**src/rtl/scaler_horiz.sv**
```systemverilog
// rtl/scaler_horiz.sv - horizontal 2-tap linear-interpolating video scaler, 4.12 step, 3-clock latency
module scaler_horiz #(
  parameter int TABLE_INPUT_WIDTH = 10,
  parameter int PIXEL_STEP        = 4096,
  parameter int DATA_WIDTH        = 8
) (
  input  logic                  clk,
  input  logic                  rst,
  input  logic [15:0]           scale_step,
  input  logic [DATA_WIDTH-1:0] di_i,
  input  logic                  de_i,
  input  logic                  hs_i,
  input  logic                  vs_i,
  output logic [DATA_WIDTH-1:0] do_o,
  output logic                  de_o,
  output logic                  hs_o,
  output logic                  vs_o
);

  localparam int T  = TABLE_INPUT_WIDTH;
  localparam int LG = $clog2(PIXEL_STEP);
  localparam int SH = LG - T;
  localparam int PW = DATA_WIDTH + T + 1;

  logic [11:0]           in_cnt_q, in_cnt_d;
  logic [27:0]           out_pos_q, out_pos_d;
  logic [15:0]           step_q, step_d;
  logic                  busy_q, busy_d;
  logic [DATA_WIDTH-1:0] p0_q, p0_d, p1_q, p1_d;

  logic                  v1_q, v1_d, hs1_q, hs1_d, vs1_q, vs1_d;
  logic [DATA_WIDTH-1:0] a1_q, a1_d, b1_q, b1_d;
  logic [T:0]            c1_q, c1_d;

  logic                  v2_q, v2_d, hs2_q, hs2_d, vs2_q, vs2_d;
  logic [PW-1:0]         acc2_q, acc2_d;

  logic [DATA_WIDTH-1:0] do_q, do_d;
  logic                  de_q, de_d, hs_q, hs_d, vs_q, vs_d;

  logic [27:0]           k_cur, limit, base, frac, nxt;
  logic                  act, emit;
  logic [T:0]            c_cur, wa;
  logic [DATA_WIDTH-1:0] e_p0, e_p1;
  logic [PW-1:0]         shifted;

  // Iterator: one output per clock while out_pos has not passed input pixel k.
  always_comb begin
    in_cnt_d  = in_cnt_q;
    out_pos_d = out_pos_q;
    step_d    = step_q;
    busy_d    = busy_q;
    p0_d      = p0_q;
    p1_d      = p1_q;
    act       = 1'b0;
    emit      = 1'b0;
    e_p0      = p0_q;
    e_p1      = p1_q;
    c_cur     = '0;
    k_cur     = 28'(in_cnt_q) - 28'd1;
    if (hs_i) begin
      in_cnt_d  = '0;
      out_pos_d = '0;
      busy_d    = 1'b0;
      step_d    = (scale_step == 16'd0) ? 16'(PIXEL_STEP) : scale_step;
    end else if (busy_q) begin
      act = 1'b1;
    end else if (de_i) begin
      in_cnt_d = in_cnt_q + 12'd1;
      p1_d     = di_i;
      if (in_cnt_q == 12'd0) begin
        emit      = 1'b1;
        e_p0      = di_i;
        e_p1      = di_i;
        out_pos_d = out_pos_q + 28'(step_q);
      end else begin
        p0_d  = p1_q;
        e_p0  = p1_q;
        e_p1  = di_i;
        k_cur = 28'(in_cnt_q);
        act   = 1'b1;
      end
    end
    limit = k_cur << LG;
    base  = (k_cur - 28'd1) << LG;
    frac  = out_pos_q - base;
    nxt   = out_pos_q + 28'(step_q);
    if (act) begin
      if (out_pos_q <= limit) begin
        emit      = 1'b1;
        c_cur     = (T+1)'(frac >> SH);
        out_pos_d = nxt;
        busy_d    = (nxt <= limit);
      end else begin
        busy_d = 1'b0;
      end
    end
  end

  always_comb begin
    v1_d  = emit;
    a1_d  = e_p0;
    b1_d  = e_p1;
    c1_d  = c_cur;
    hs1_d = hs_i;
    vs1_d = vs_i;

    wa     = (T+1)'(1 << T) - c1_q;
    v2_d   = v1_q;
    hs2_d  = hs1_q;
    vs2_d  = vs1_q;
    acc2_d = PW'(a1_q) * PW'(wa) + PW'(b1_q) * PW'(c1_q) + PW'(1 << (T - 1));

    shifted = acc2_q >> T;
    de_d    = v2_q & ~hs2_q;
    hs_d    = hs2_q;
    vs_d    = vs2_q;
    do_d    = do_q;
    if (de_d) begin
      do_d = (|shifted[PW-1:DATA_WIDTH]) ? {DATA_WIDTH{1'b1}} : shifted[DATA_WIDTH-1:0];
    end
  end

  always_ff @(posedge clk or negedge rst) begin
    if (!rst) begin
      in_cnt_q  <= '0;
      out_pos_q <= '0;
      step_q    <= '0;
      busy_q    <= 1'b0;
      p0_q      <= '0;
      p1_q      <= '0;
      v1_q      <= 1'b0;
      a1_q      <= '0;
      b1_q      <= '0;
      c1_q      <= '0;
      hs1_q     <= 1'b0;
      vs1_q     <= 1'b0;
      v2_q      <= 1'b0;
      acc2_q    <= '0;
      hs2_q     <= 1'b0;
      vs2_q     <= 1'b0;
      do_q      <= '0;
      de_q      <= 1'b0;
      hs_q      <= 1'b0;
      vs_q      <= 1'b0;
    end else begin
      in_cnt_q  <= in_cnt_d;
      out_pos_q <= out_pos_d;
      step_q    <= step_d;
      busy_q    <= busy_d;
      p0_q      <= p0_d;
      p1_q      <= p1_d;
      v1_q      <= v1_d;
      a1_q      <= a1_d;
      b1_q      <= b1_d;
      c1_q      <= c1_d;
      hs1_q     <= hs1_d;
      vs1_q     <= vs1_d;
      v2_q      <= v2_d;
      acc2_q    <= acc2_d;
      hs2_q     <= hs2_d;
      vs2_q     <= vs2_d;
      do_q      <= do_d;
      de_q      <= de_d;
      hs_q      <= hs_d;
      vs_q      <= vs_d;
    end
  end

  assign do_o = do_q;
  assign de_o = de_q;
  assign hs_o = hs_q;
  assign vs_o = vs_q;

endmodule

```
**config.mk**
```make
export PLATFORM = asap7
export DESIGN_NAME = scaler_horiz
export DESIGN_NICKNAME = d
export VERILOG_FILES = /design/src/rtl/scaler_horiz.sv
export SDC_FILE = /design/constraint.sdc
export NUM_CORES = 1
export LEC_CHECK = 0
export BUFFER_PORTS_ARGS = -buffer_cell BUFx2_ASAP7_75t_R
export CAP_MARGIN = 0
export CORE_ASPECT_RATIO = 1.75
export CORE_UTILIZATION = 60
export CORNER = TC
export CTS_CLUSTER_DIAMETER = 8
export DETAILED_ROUTE_END_ITERATION = 10
export PLACE_DENSITY = 0.8
export SKIP_LAST_GASP = 1
export SLEW_MARGIN = 10
export SYNTH_ARGS = -nofsm -noshare
export SYNTH_HDL_FRONTEND = slang
export SYNTH_SLANG_ARGS = --single-unit
export TNS_END_PERCENT = 1
```
**constraint.sdc**
```tcl
# times in ps, capacitances in fF
create_clock -name clk -period 2530 [get_ports clk]
set_input_delay 506 -clock clk [delete_from_list [all_inputs] [get_ports clk]]
set_output_delay 506 -clock clk [all_outputs]
set_load 2 [all_outputs]
```
; Yosys cells after proc, flatten, opt, wreduce, memory -nomap -nowiden
; Index checks and enable logic that the tools add are counted.
[op_classes]
eq_ne = 1
n_mul = 2
magnitude_cmp = 2
reduce_logical = 7
n_div = 0
mux = 37
shift = 0
n_bitwise = 5
addsub = 8
[ops]
columns = op, count
row1 = 2-to-1 mux 28 bit, 6
row2 = 2-to-1 mux 16 bit, 5
row3 = 2-to-1 mux 8 bit, 8
row4 = <= comparator 28 bit, 2
row5 = multiplier 8 x 11 -> 19 bit, 2
row6 = 2-to-1 mux 12 bit, 3
row7 = adder 28 x 16 -> 28 bit, 1
row8 = 2-to-1 mux 11 bit, 2
row9 = "adder 19 x 10 -> 19 bit, second input constant", 1
row10 = adder 19 bit, 1
row11 = logical NOT 16 bit, 1
row12 = 2-to-1 mux 1 bit, 13
row13 = "subtractor 12 x 1 -> 13 bit, second input constant", 1
row14 = subtractor 13 bit, 1
row15 = "adder 12 x 1 -> 12 bit, second input constant", 1
row16 = logical NOT 12 bit, 1
row17 = "subtractor 11 bit, first input constant", 1
row18 = inverter 1 bit, 4
row19 = AND reduction 4 bit, 1
row20 = nonzero test 2 bit, 2
row21 = AND reduction 3 bit, 1
row22 = "inequality test 2 bit, second input constant", 1
row23 = AND reduction 2 bit, 1
row24 = AND 1 bit, 1
row25 = "subtractor 1 bit, second input constant", 1
[word_totals]
latch_bits = 0
mem_count = 0
input_bits = 29
ram_bits = 0
output_inout_bits = 11
mem_bits_ro = 0
register_bits = 128
elab_cells = 81

; Longest topological paths before layout
; Gate-level depths: netlist of run 1.
[depth]
depth_word = 9
mapped_depth = 29
ltp_nobuf = 28

; Worst setup path before layout of run 1
; Ideal clock, no wire load.
[synth_path]
path_kind = reg-to-reg
startpoint = reg c1_q[0]
endpoint = reg acc2_q[17]
synth_period_minus_slack_ps = 1000.5
t_arrival_ps = 981.7
path_stages_with_launch = 30
slack_ps = 1529.5
setup_ps = 18.8
n_path_buf = 2
t_required_ps = 2511.2
cell_sequence = DFFASRHQNx1 > BUFx2 > AND3x1 > AND2x2 > AND3x1 > AND3x1 > AND3x1 > XOR2x2 > BUFx2 > NOR2x1 > FAx1 > INVx1 > FAx1 > INVx1 > FAx1 > INVx1 > FAx1 > INVx1 > FAx1 > INVx1 > FAx1 > OR2x2 > NAND2x1 > AO221x1 > NAND2x1 > MAJx2 > AO21x1 > OA22x2 > OR4x1 > XNOR2x2
[synth_via]
elab_chain_len = 4
word_cells_on_any_way = 5
cone_classes = 3 x add/sub / 2 x mul
[synth_lines]
columns = element, line_no
row1 = start: declaration, 33  ; logic [T:0] c1_q, c1_d;
row2 = start signal: assignment, 135  ; c1_q <= '0;
row3 = start signal: assignment, 156  ; c1_q <= c1_d;
row4 = subtractor 11 bit, 108  ; wa = (T+1)'(1 << T) - c1_q;
row5 = multiplier 8 x 11 -> 19 bit, 112  ; acc2_d = PW'(a1_q) * PW'(wa) + PW'(b1_q) * PW'(c1_q) + PW'(1 << (T - 1));
row6 = adder 19 bit (*), 112
row7 = adder 19 x 10 -> 19 bit (*), 112
row8 = named net acc2_d[17], 36  ; logic [PW-1:0] acc2_q, acc2_d;
row9 = end signal: assignment, 139  ; acc2_q <= '0;
row10 = end signal: assignment, 160  ; acc2_q <= acc2_d;
row11 = end: declaration, 36
; Mark *: on every way through the listed nets, which the timed path passes. The rest lies on a longest branch.
; A chain may end at the register's enable or synchronous reset.

; Worst setup path after layout of run 1
[layout_path]
startpoint = in hs_i
endpoint = reg out_pos_q[20]
[layout_via]
elab_chain_len = 4
word_cells_on_any_way = 6
cone_classes = 1 x order compare / 5 x mux
[layout_lines]
columns = element, line_no
row1 = start: declaration, 12  ; input logic hs_i,
row2 = 2-to-1 mux 16 bit, 61  ; if (hs_i) begin
row3 = <= comparator 28 bit, 89  ; if (out_pos_q <= limit) begin
row4 = 2-to-1 mux 28 bit, 89
row5 = 2-to-1 mux 28 bit (*), 88  ; if (act) begin
row6 = named net out_pos_d[20], 26  ; logic [27:0] out_pos_q, out_pos_d;
row7 = end signal: assignment, 148  ; out_pos_q <= out_pos_d;
row8 = end: declaration, 26
; Marks and branches as above.

==> summary.txt, run 1 <==
Route
  • Initial DRC count: 310
  • Vias: 12,671
  • # DRC: 0
  • Post-route ant nets: 0
  • DR WL/cell: 1.902 um
  • DR pass1 iterations: 4
  • Vias per cell: 6.916
  • Final WL: 3485 um

Synth
  • Post-synth top area cell: DFFASRHQNx1
  • Post-synthesis register bit count: 118
  • Leading post-synthesis cells by cell area: DFFASRHQNx1 23%, FAx1 13%, XNOR2x2 10%
  • Area of the mapped netlist: 192.9 um2
  • Mean Syn Cell Area: 0.1239 um2
  • Synth async-reset ratio: 100.0%
  • Yosys cell types: 43
  • Seq/Total Area, Yosys: 23.19%
  • Top FF cell, synth: DFFASRHQNx1
  • Post-Synthesis Cells: 1,557
  • Top cell type's share of synthesized area: 23.19%
  • YS warnings: 1

STA
  • Final Hold Viols: 0
  • Tcrit/Tclk final: 47.63%
  • Post-route setup TNS: 0 ps
  • Max Slew Vio Count: 0
  • Worst-margin pin slew: 231.1 ps
  • Clock skew: 8.318 ps
  • Final setup violation count: 0
  • Final Critical Period: 1205 ps
  • Unrepaired setup endpoints after global routing: no
  • Fmax: 829.9 MHz
  • Slew HR: 27.77%

Pwr
  • Sequential share of power: 15.8%
  • Sw power: 0.2631 mW
  • Leak: 162.9 nW
  • Peak supply drop: 1446 uV
  • Internal Power: 0.3224 mW
  • Clock Power Share: 14.0%
  • Comb pwr share: 70.2%
  • Sw frac: 44.92%
  • Power per Cell Area: 2834 nW/um2

Setup path
  • Crit path max fanout: 51
  • CP required: 2583 ps
  • Crit path buffers/inverters: 2
  • Worst R2R End: acc2_q[17]
  • R2r setup slk: 1402 ps
  • Crit path capture type: flip-flop
  • Critical path arrival: 1258 ps
  • Kind of critical path: input port to flip-flop
  • Critical Path Slowest Stage Cell: NOR2x1
  • FF-to-FF path depth: 27
  • Critical path launch point type: input port
  • RR Startpoint: c1_q[2]
  • Crit path max-delay family: simple AND/OR/NAND/NOR gates
  • Crit-path cells: BUFx2, BUFx3, NOR2x1, NAND2x2, AO21x1, OAI22x1, OR3x1, OR5x1, OR5x1, OA21x2, NAND2x1, AO21x1, OA211x2
  • Worst path max stage delay: 139 ps

Place
  • I/O Buffers: 39
  • Post-DP HPWL: 2851 um
  • Routability cong.: 0.5573
  • Placed cell area: 199.5 um2

Clock network
  • Clk buf depth: 2
  • Worst skew pair latency: 81 ps
  • Root Driver: BUFx8
  • CTS hold repair buffers: 0
  • Clk slew on worst S/H paths: 13 ps
  • H-tree levels: 4
  • CTS tree: built
  • Number of CTS-inserted buffers: 17
  • CTS Sinks: 118
  • Post-CTS Setup Bufs: 0
  • Post_cts resized: 0

GRT
  • Number of global-route vias before repair: 12,650
  • Largest net degree at the start of global routing: 97
  • First-pass GRT wire length: 5835 um
  • Gr usage total: 10.98%
  • Global route overflow: 0

Die
  • I/O pin cnt: 40
  • Initial Util: 60.83%
  • Core Region: 317.1 um2
  • Die height: 25.72 um
  • Die X-Extent: 15.55 um
  • Die ar.: 400.0 um2
  • Num rows: 87

Status
  • Status: completed

Hold path
  • Worst Hold Class: flip-flop to flip-flop
  • Worst Hold End: v2_q
  • Min-Delay Startpoint: v1_q
  • Worst hold path cell count: 1

Finish
  • Synth-to-Final Area Change: 7.135%
  • Final Net Count: 1,794
  • Most frequent cells in the layout: 267 x INVx1, 194 x NOR2x1, 125 x XNOR2x2
  • Commonest non-fill, non-tap cell in the layout: INVx1
  • Design area: 206.7 um2
  • Ant. Diodes: 0
  • Fraction of layout cells with a size suffix above 1: 28.35%

Job
  • Number of max-cap violations: 0
-- stage by stage --
stage | power [mW] | setup WS (ps) | hold WS, ps | utilization [%] | instances
after floorplan | 0.4709 | 1530 | 46.63 | - | 1674
after global placement | 0.4963 | 1275 | 46.75 | 62.90 | 1801
after detailed placement | 0.5038 | 1260 | 47.05 | 62.90 | 1801
after CTS | 0.5861 | 1339 | 42.16 | 65.17 | 1832
after global routing | 0.6085 | 1308 | 44.71 | 65.17 | 1832
final | 0.5857 | 1325 | 41.59 | 65.17 | 1832
-- layout make-up --
| cell class | instances | area, um2 |
|---|---|---|
| clock buffer | 20 | 5.890 |
| multi-input combinational | 1079 | 129.4 |
| tap | 174 | 5.074 |
| tie | 118 | 5.161 |
| timing repair buffer | 44 | 3.353 |
| sequential | 118 | 44.73 |
| fill | 1619 | 110.4 |
| clock inverter | 11 | 1.312 |
| inverter | 268 | 11.74 |
-- power by group through the flow --
| stage | Combinational [mW] | Clock, mW | Sequential, mW |
|---|---|---|---|
| floorplan | 0.396 | 0 | 0.0748 |
| global placement | 0.403 | 0 | 0.0930 |
| detailed placement | 0.410 | 0 | 0.0933 |
| CTS | 0.411 | 0.0822 | 0.0925 |
| global route | 0.430 | 0.0847 | 0.0940 |
| finish | 0.411 | 0.0819 | 0.0925 |
-- sequential cells by signal (all words and copies together) (netlist names), 9 cells and up --
signal	count
in_cnt_q	12
step_q	16
out_pos_q	28
c1_q	11
acc2_q	9
-- logic make-up after synthesis --
family	count (synthesis)	synth area share (%)
adder cells (fa/ha/maj)	162	15.52
AND/OR/NAND/NOR	514	23.96
XOR/XNOR	166	13.83
other	1	0.02267
AO/OA/AOI/OAI	237	13.78
flip-flops	118	23.19
buffers and inverters	359	9.704
-- Yosys cell counts, types with 2 or more instances --
| cell | number |
|---|---|
| OR4x1 | 19 |
| OA22x2 | 9 |
| OR2x2 | 59 |
| AOI221x1 | 2 |
| AO211x2 | 2 |
| BUFx3 | 8 |
| AND2x2 | 39 |
| AOI211x1 | 3 |
| AO32x1 | 3 |
| AO221x1 | 9 |
| OR4x2 | 2 |
| XOR2x2 | 37 |
| NAND2x1 | 63 |
| DFFASRHQNx1 | 118 |
| FAx1 | 119 |
| MAJx2 | 43 |
| OAI21x1 | 19 |
| OA211x2 | 30 |
| AND4x1 | 8 |
| BUFx4f | 2 |
| AND5x1 | 7 |
| AO31x2 | 2 |
| XNOR2x2 | 125 |
| AO21x1 | 72 |
| INVx1 | 267 |
| OA21x2 | 43 |
| AND3x1 | 58 |
| AO22x1 | 2 |
| BUFx6f | 2 |
| NOR2x1 | 194 |
| BUFx2 | 79 |
| AOI21x1 | 31 |
| OR5x1 | 9 |
| XNOR2x1 | 4 |
| OR3x1 | 53 |
| OAI22x1 | 8 |
-- worst register-to-register path, stage delays in order, from the launching register on --
cell and delay (ps):
DFFASRHQNx1 120, AND3x1 58, AND2x2 29, AND3x1 33, AND2x2 27, AND3x1 29
XNOR2x2 54, NOR2x1 31, FAx1 63, INVx1 19, FAx1 38, INVx1 17
FAx1 54, INVx1 18, FAx1 43, INVx1 21, FAx1 42, INVx1 18
FAx1 106, OR2x2 47, NAND2x1 13, AO221x1 43, NAND2x1 18, MAJx2 35
AO21x1 33, OA22x2 30, OR4x1 38, XNOR2x2 31
-- routing by layer --
layer	up-vias	wire (um)	global-route usage (%)
M1	4726	-	-
M2	7371	988	19.15
M3	513	2246	28.71
M4	61	185	1.880
M5	0	65	2.237
M6	0	0	0
M7	-	0	0
-- worst max-delay path by stage --
| stage | end | cells after the start | start | slack, ps |
|---|---|---|---|---|
| after CTS | out_pos_q[20] | 13 | hs_i | 1339 |
| after global routing | out_pos_q[20] | 13 | hs_i | 1308 |
| final | out_pos_q[20] | 13 | hs_i | 1325 |
| after global placement | out_pos_q[20] | 13 | hs_i | 1275 |
| after floorplan | acc2_q[17] | 29 | c1_q[0] | 1530 |
| after detailed placement | out_pos_q[20] | 13 | hs_i | 1260 |
No activity file was read; power rests on OpenSTA's default activity.
==> run 2, diff against run 1 <==
- CORE_UTILIZATION: 60 -> 58
- PLACE_DENSITY: 0.8 -> 0.81
- clock period: 2530 -> 1070 ps (I/O delays scaled with it)
==> run 2 against run 1 <==
Against the previous run:
- non-clock buffer count rose by 20
- register-to-register slack got worse by 1400 ps
- global-route usage fell by 0.15 points
- sequential power rose by 120%
- via count rose by 0.76%
- clock skew rose by 0.63 ps
- total power rose by 140%
- routed wire length rose by 0.77%
- utilization fell by 2.0 points
- first-iteration DRC count fell by 7.7%
- combinational power rose by 140%
- worst hold slack improved by 0.92 ps
- critical path type is now flip-flop to flip-flop
==> summary.txt, run 2 (synthesis gave the netlist of run 1 again) <==
Status
  • Status: completed

Setup path
  • Critical Path Slowest Stage Cell: FAx1
  • Critical path launch point type: flip-flop
  • CP dominant cell by count: FAx1
  • CP required: 1128 ps (-1455 ps)
  • Crit path max fanout: 13 (-75%)
  • Crit path capture type: flip-flop
  • Kind of critical path: flip-flop to flip-flop
  • Critical path arrival: 1081 ps (-177 ps)
  • Worst path max stage delay: 95 ps (-43 ps)

Pwr
  • Sequential share of power: 14.3% (-1.5 points)
  • Total power: 1.395 mW (+140%)
  • Sw power: 0.6220 mW (+140%)
  • Leak: 165.6 nW (+1.7%)
  • Internal Power: 0.7730 mW (+140%)
  • Clock Power Share: 13.9% (about the same)
  • Comb pwr share: 71.9% (+1.7 points)
  • Peak supply drop: 2887 uV (+100%)
  • Sw frac: 44.58% (-0.34 points)
  • Power per Cell Area: 6698 nW/um2 (+140%)

STA
  • Slew HR: 36.83% (+9.1 points)
  • Hold slack: 42.52 ps (+0.9244 ps)
  • Setup slack after layout: 46.78 ps (-1278 ps)
  • Clock skew: 8.953 ps (+0.6348 ps)
  • Unrepaired setup endpoints after global routing: no
  • Tcrit/Tclk final: 95.63%
  • Fmax: 977.3 MHz
  • Max Slew Vio Count: 0 (unchanged)
  • Final Hold Viols: 0 (unchanged)
  • Final Critical Period: 1023 ps
  • Worst-margin pin slew: 202.2 ps (-28.98 ps)
  • Final setup violation count: 0 (unchanged)
  • Post-route setup TNS: 0 ps (unchanged)

Place
  • Placed cell area: 201.1 um2 (+0.82%)
  • Routability cong.: 0.5659 (+1.5%)
  • Dpl cells: 1,823 (+1.2%)
  • Post-DP HPWL: 2897 um (+1.6%)
  • I/O Buffers: 39 (unchanged)
  • Pre-CTS setup slack: 50.26 ps (-1209 ps)

Finish
  • Max FFs per register: 28 (unchanged)
  • Filler Cell Count: 1,670 (+3.2%)
  • Most frequent cells in the layout: 267 x INVx1, 194 x NOR2x1, 125 x XNOR2x2
  • Final Net Count: 1,814 (+1.1%)
  • Synth-to-Final Area Change: 7.981%
  • Final Non-Filler Cells: 1,857 (+1.4%)
  • Ant. Diodes: 0 (unchanged)
  • Design area: 208.3 um2 (+0.79%)
  • Regs by FF count: out_pos_q: 28 flops, step_q: 16 flops, in_cnt_q: 12 flops
  • Fraction of layout cells with a size suffix above 1: 29.24% (+0.90 points)
  • Largest Register: out_pos_q
  • Final Util: 63.20% (-2.0 points)
  • Commonest non-fill, non-tap cell in the layout: INVx1

Clock network
  • Worst skew pair latency: 81 ps (about the same)
  • Number of CTS-inserted buffers: 17 (unchanged)
  • Root Driver: BUFx8
  • H-tree levels: 4 (unchanged)
  • CTS tree: built
  • Clk slew on worst S/H paths: 12 ps (about the same)
  • CTS Sinks: 118 (unchanged)
  • Post-CTS Setup Bufs: 0 (unchanged)
  • Clk buf depth: 2 (unchanged)
  • Post_cts resized: 0 (unchanged)
  • CTS hold repair buffers: 0 (unchanged)

Hold path
  • Worst Hold Class: flip-flop to flip-flop

Die
  • Initial Util: 58.53% (-2.3 points)
  • Num rows: 89 (+2.3%)
  • Die X-Extent: 15.79 um (+1.5%)
  • Core Region: 329.6 um2 (+3.9%)
  • I/O pin cnt: 40 (unchanged)
  • Die ar.: 412.4 um2 (+3.1%)
  • Die height: 26.13 um (+1.6%)

Route
  • Vias: 12,767 (+0.76%)
  • Post-route ant nets: 0 (unchanged)
  • Initial DRC count: 286 (-7.7%)
  • DR pass1 iterations: 4 (unchanged)
  • Vias per cell: 6.875 (-0.60%)
  • Final WL: 3512 um (+0.77%)
  • # DRC: 0 (unchanged)
  • DR WL/cell: 1.891 um (-0.58%)

GRT
  • Gr usage total: 10.84% (-0.15 points)
  • Number of global-route vias before repair: 12,580 (-0.55%)
  • Global route overflow: 0 (unchanged)
  • First-pass GRT wire length: 5813 um (-0.38%)
  • Largest net degree at the start of global routing: 61 (-37%)

Job
  • Number of max-cap violations: 0 (unchanged)
[run 2: power by group through the flow]
stage	Combinational [mW]	Clock, mW	Sequential (mW)
final	1.00	0.193	0.199
after global routing	1.05	0.199	0.202
after CTS	0.994	0.195	0.199
after detailed placement	0.993	0	0.201
after global placement	0.977	0	0.201
after floorplan	0.936	0	0.177
[run 2: final cells by class]
| type | count | area [um2] | area share (%) |
|---|---|---|---|
| Tie cell | 118 | 5.161 | 2.478 |
| Clock inverter | 12 | 1.137 | 0.5460 |
| Timing Repair Buffer | 64 | 5.045 | 2.422 |
| Multi-Input combinational cell | 1079 | 129.4 | 62.13 |
| Tap cell | 178 | 5.190 | 2.492 |
| Sequential cell | 118 | 44.73 | 21.47 |
| Inverter | 268 | 11.74 | 5.635 |
| Clock buffer | 20 | 5.890 | 2.828 |
[run 2: critical path, delay by kind of cell, from the launching register on]
| family | cells | cell delay (ps) |
|---|---|---|
| AOI/OAI and AO/OA | 3 | 103 |
| xor gates and xnor gates | 2 | 89 |
| adders and majority gates | 7 | 359 |
| buffers and inverters | 5 | 92 |
| DFF | 1 | 58 |
| and+or+nand+nor | 10 | 294 |
[run 2: metal layers]
metal	part of all wire, %	GRT usage, %	routed length, um	vias up
M1	-	-	-	4766
M2	29	19.36	1019	7394
M3	62	27.39	2186	548
M4	5.8	2.054	204	59
M5	2.9	2.806	101	0
M6	0	0	0	0
M7	0	0	0	-
[run 2: final timing paths]
path,from,to,slack [ps],cells past startpoint
max reg2reg,c1_q[2],acc2_q[17],47,27
max,c1_q[2],acc2_q[17],47,27
min in group asynchronous,rst,acc2_q[18],159,1
min reg2reg,hs1_q,hs2_q,43,1
max in group asynchronous,rst,b1_q[7],744,2
min,hs1_q,hs2_q,43,1
==> run 3, diff against run 2 <==
- CTS_BUF_LIST: not set -> BUFx16f_ASAP7_75t_R
==> run 3 against run 2 <==
Against the previous run:
- cell area shrank 0.13%
- clock-buffer cell count shrank 3
- final cell count unchanged
- first-iteration DRC count shrank 4.2%
- clock skew up 0.18 ps
- global-route usage is essentially flat
- worst hold slack gained 1.3 ps
- critical path type unchanged
- die area stayed put
- worst setup slack got worse by 2.1 ps
- maximum frequency is 0.21% lower
==> summary.txt, run 3 (synthesis gave the netlist of run 1 again) <==
Route
  • Vias: 12,787 (+0.16%)
  • DR WL/cell: 1.889 um (-0.14%)
  • Post-route ant nets: 0 (unchanged)
  • Vias per cell: 6.886 (+0.16%)
  • # DRC: 0 (unchanged)
  • WL M3: 2182 um (-0.18%)
  • DR pass1 iterations: 4 (unchanged)
  • Final WL: 3507 um (-0.14%)
  • M2 wire length: 1016 um (-0.29%)
  • M4 Routed Length: 198 um (-2.9%)
  • Initial DRC count: 274 (-4.2%)

Setup path
  • Critical Path Start: c1_q[2]
  • Worst path max stage delay: 95 ps (about the same)
  • Crit path max fanout: 13 (unchanged)
  • CP required: 1109 ps (-20 ps)
  • Critical Path Slowest Stage Cell: FAx1
  • RR Startpoint: c1_q[2]
  • CP dominant cell by count: FAx1
  • R2r setup slk: 45 ps (-2 ps)
  • Kind of critical path: flip-flop to flip-flop
  • FF-to-FF path depth: 27 (unchanged)
  • CP endpoint: acc2_q[17]
  • Worst R2R End: acc2_q[17]
  • Critical path arrival: 1064 ps (-18 ps)
  • Critical path launch point type: flip-flop
  • Crit path capture type: flip-flop

STA
  • Tcrit/Tclk final: 95.83% (+0.20 points)
  • Fmax: 975.3 MHz (-0.21%)
  • Final setup violation count: 0 (unchanged)
  • Post-route setup TNS: 0 ps (unchanged)
  • Worst-margin pin slew: 200.9 ps (-1.239 ps)
  • Slew HR: 37.21% (+0.39 points)
  • Clock skew: 9.128 ps (+0.1753 ps)
  • Max Slew Vio Count: 0 (unchanged)
  • Final Critical Period: 1025 ps (+2.138 ps)
  • Unrepaired setup endpoints after global routing: no
  • Final Hold Viols: 0 (unchanged)

Finish
  • Commonest non-fill, non-tap cell in the layout: INVx1
  • Fraction of layout cells with a size suffix above 1: 29.24% (unchanged)
  • Synth-to-Final Area Change: 7.845%
  • Final Non-Filler Cells: 1,857 (unchanged)
  • Final Net Count: 1,814 (unchanged)
  • Filler Cell Count: 1,675 (+0.30%)
  • Combined area of the multi-input logic cells: 129.4 um2 (unchanged)
  • Largest Register: out_pos_q
  • Most frequent cells in the layout: 267 x INVx1, 194 x NOR2x1, 125 x XNOR2x2
  • Ant. Diodes: 0 (unchanged)
  • Register Area: 44.73 um2 (unchanged)
  • Max FFs per register: 28 (unchanged)
  • Regs by FF count: out_pos_q: 28 flops, step_q: 16 flops, in_cnt_q: 12 flops

GRT
  • Gr usage total: 10.82% (-0.015 points)
  • Global route overflow: 0 (unchanged)
  • Largest net degree at the start of global routing: 61 (unchanged)
  • Number of global-route vias before repair: 12,551 (-0.23%)
  • First-pass GRT wire length: 5802 um (-0.19%)

Die
  • Die X-Extent: 15.79 um (unchanged)
  • Num rows: 89 (unchanged)
  • Die ar.: 412.4 um2 (unchanged)
  • Initial Util: 58.53% (unchanged)
  • Core Region: 329.6 um2 (unchanged)
  • Die height: 26.13 um (unchanged)
  • I/O pin cnt: 40 (unchanged)

Clock network
  • Worst skew pair latency: 64 ps (-17 ps)
  • CTS hold repair buffers: 0 (unchanged)
  • Post_cts resized: 0 (unchanged)
  • CTS tree: built
  • CTS Sinks: 118 (unchanged)
  • Root Driver: BUFx16f
  • Number of CTS-inserted buffers: 17 (unchanged)
  • Clk buf depth: 2 (unchanged)
  • Clk slew on worst S/H paths: 11 ps (about the same)
  • H-tree levels: 4 (unchanged)
  • Post-CTS Setup Bufs: 0 (unchanged)

Status
  • Status: completed

Pwr
  • Peak supply drop: 2911 uV (+0.84%)
  • Leak: 165.2 nW (-0.26%)
  • Power per Cell Area: 6675 nW/um2 (-0.33%)

Place
  • Dpl cells: 1,823 (unchanged)
  • I/O Buffers: 39 (unchanged)
  • Routability cong.: 0.5659 (unchanged)
  • Post-DP HPWL: 2897 um (unchanged)

Job
  • Number of max-cap violations: 0 (unchanged)

Hold path
  • Worst Hold Class: flip-flop to flip-flop
[run 3: changes by cell type in the layout (fill, tap and decap cells not counted), sizes merged]
cell and delta:
BUF -3, INV +3
[run 3: area by class of cell]
cell class                      instances  area share, %
Clock buffer                           17          2.621
Tap cell                              178          2.495
Clock inverter                         15         0.6307
Inverter                              268          5.642
Tie cell                              118          2.481
Multi-Input combinational cell       1079          62.20
Sequential cell                       118          21.50
Timing Repair Buffer                   64          2.425
[run 3: worst max-delay path, delay by kind of cell (launching register included)]
kind            cells  cell delay (ps)
simple gates       10              295
fa+ha+maj           7              358
flops               1               58
compound gates      3              103
xor+xnor            2               89
buf+inv             5               92
[run 3: power breakdown]
part	leakage [nW]	switching, mW	internal [mW]
combinational	135	0.506	0.496
clock	10.2	0.0714	0.115
sequential	19.5	0.0450	0.155
[run 3: layer usage]
layer  vias up  global-route usage, %  part of all wire [%]
M7           -                      0                     0
M2        7445                  19.33                    29
M3         507                  27.28                    62
M4          69                  1.977                   5.6
M5           0                  2.982                   3.1
M6           0                      0                     0
M1        4766                      -                     -
[run 3: worst min path at each step]
stage	start	to	slack, ps	depth (start not counted)
after floorplan	hs1_q	hs2_q	47	1
after global placement	vs2_q	vs_o	47	1
after detailed placement	vs2_q	vs_o	48	1
after CTS	hs1_q	hs2_q	42	1
after global routing	hs1_q	hs2_q	45	1
final	hs1_q	hs2_q	44	1
[run 3: per-stage QoR]
step	area (um2)	power (mW)	utilization, %	worst slack (ps)	hold WS, ps
final	208.0	1.389	63.12	44.65	43.86
after detailed placement	201.1	1.195	61.01	50.26	47.74
after floorplan	198.0	1.113	-	69.50	46.63
after CTS	207.9	1.382	63.07	36.66	42.22
after global routing	208.0	1.444	63.12	6.207	45.45
after global placement	201.1	1.177	61.01	66.00	46.67
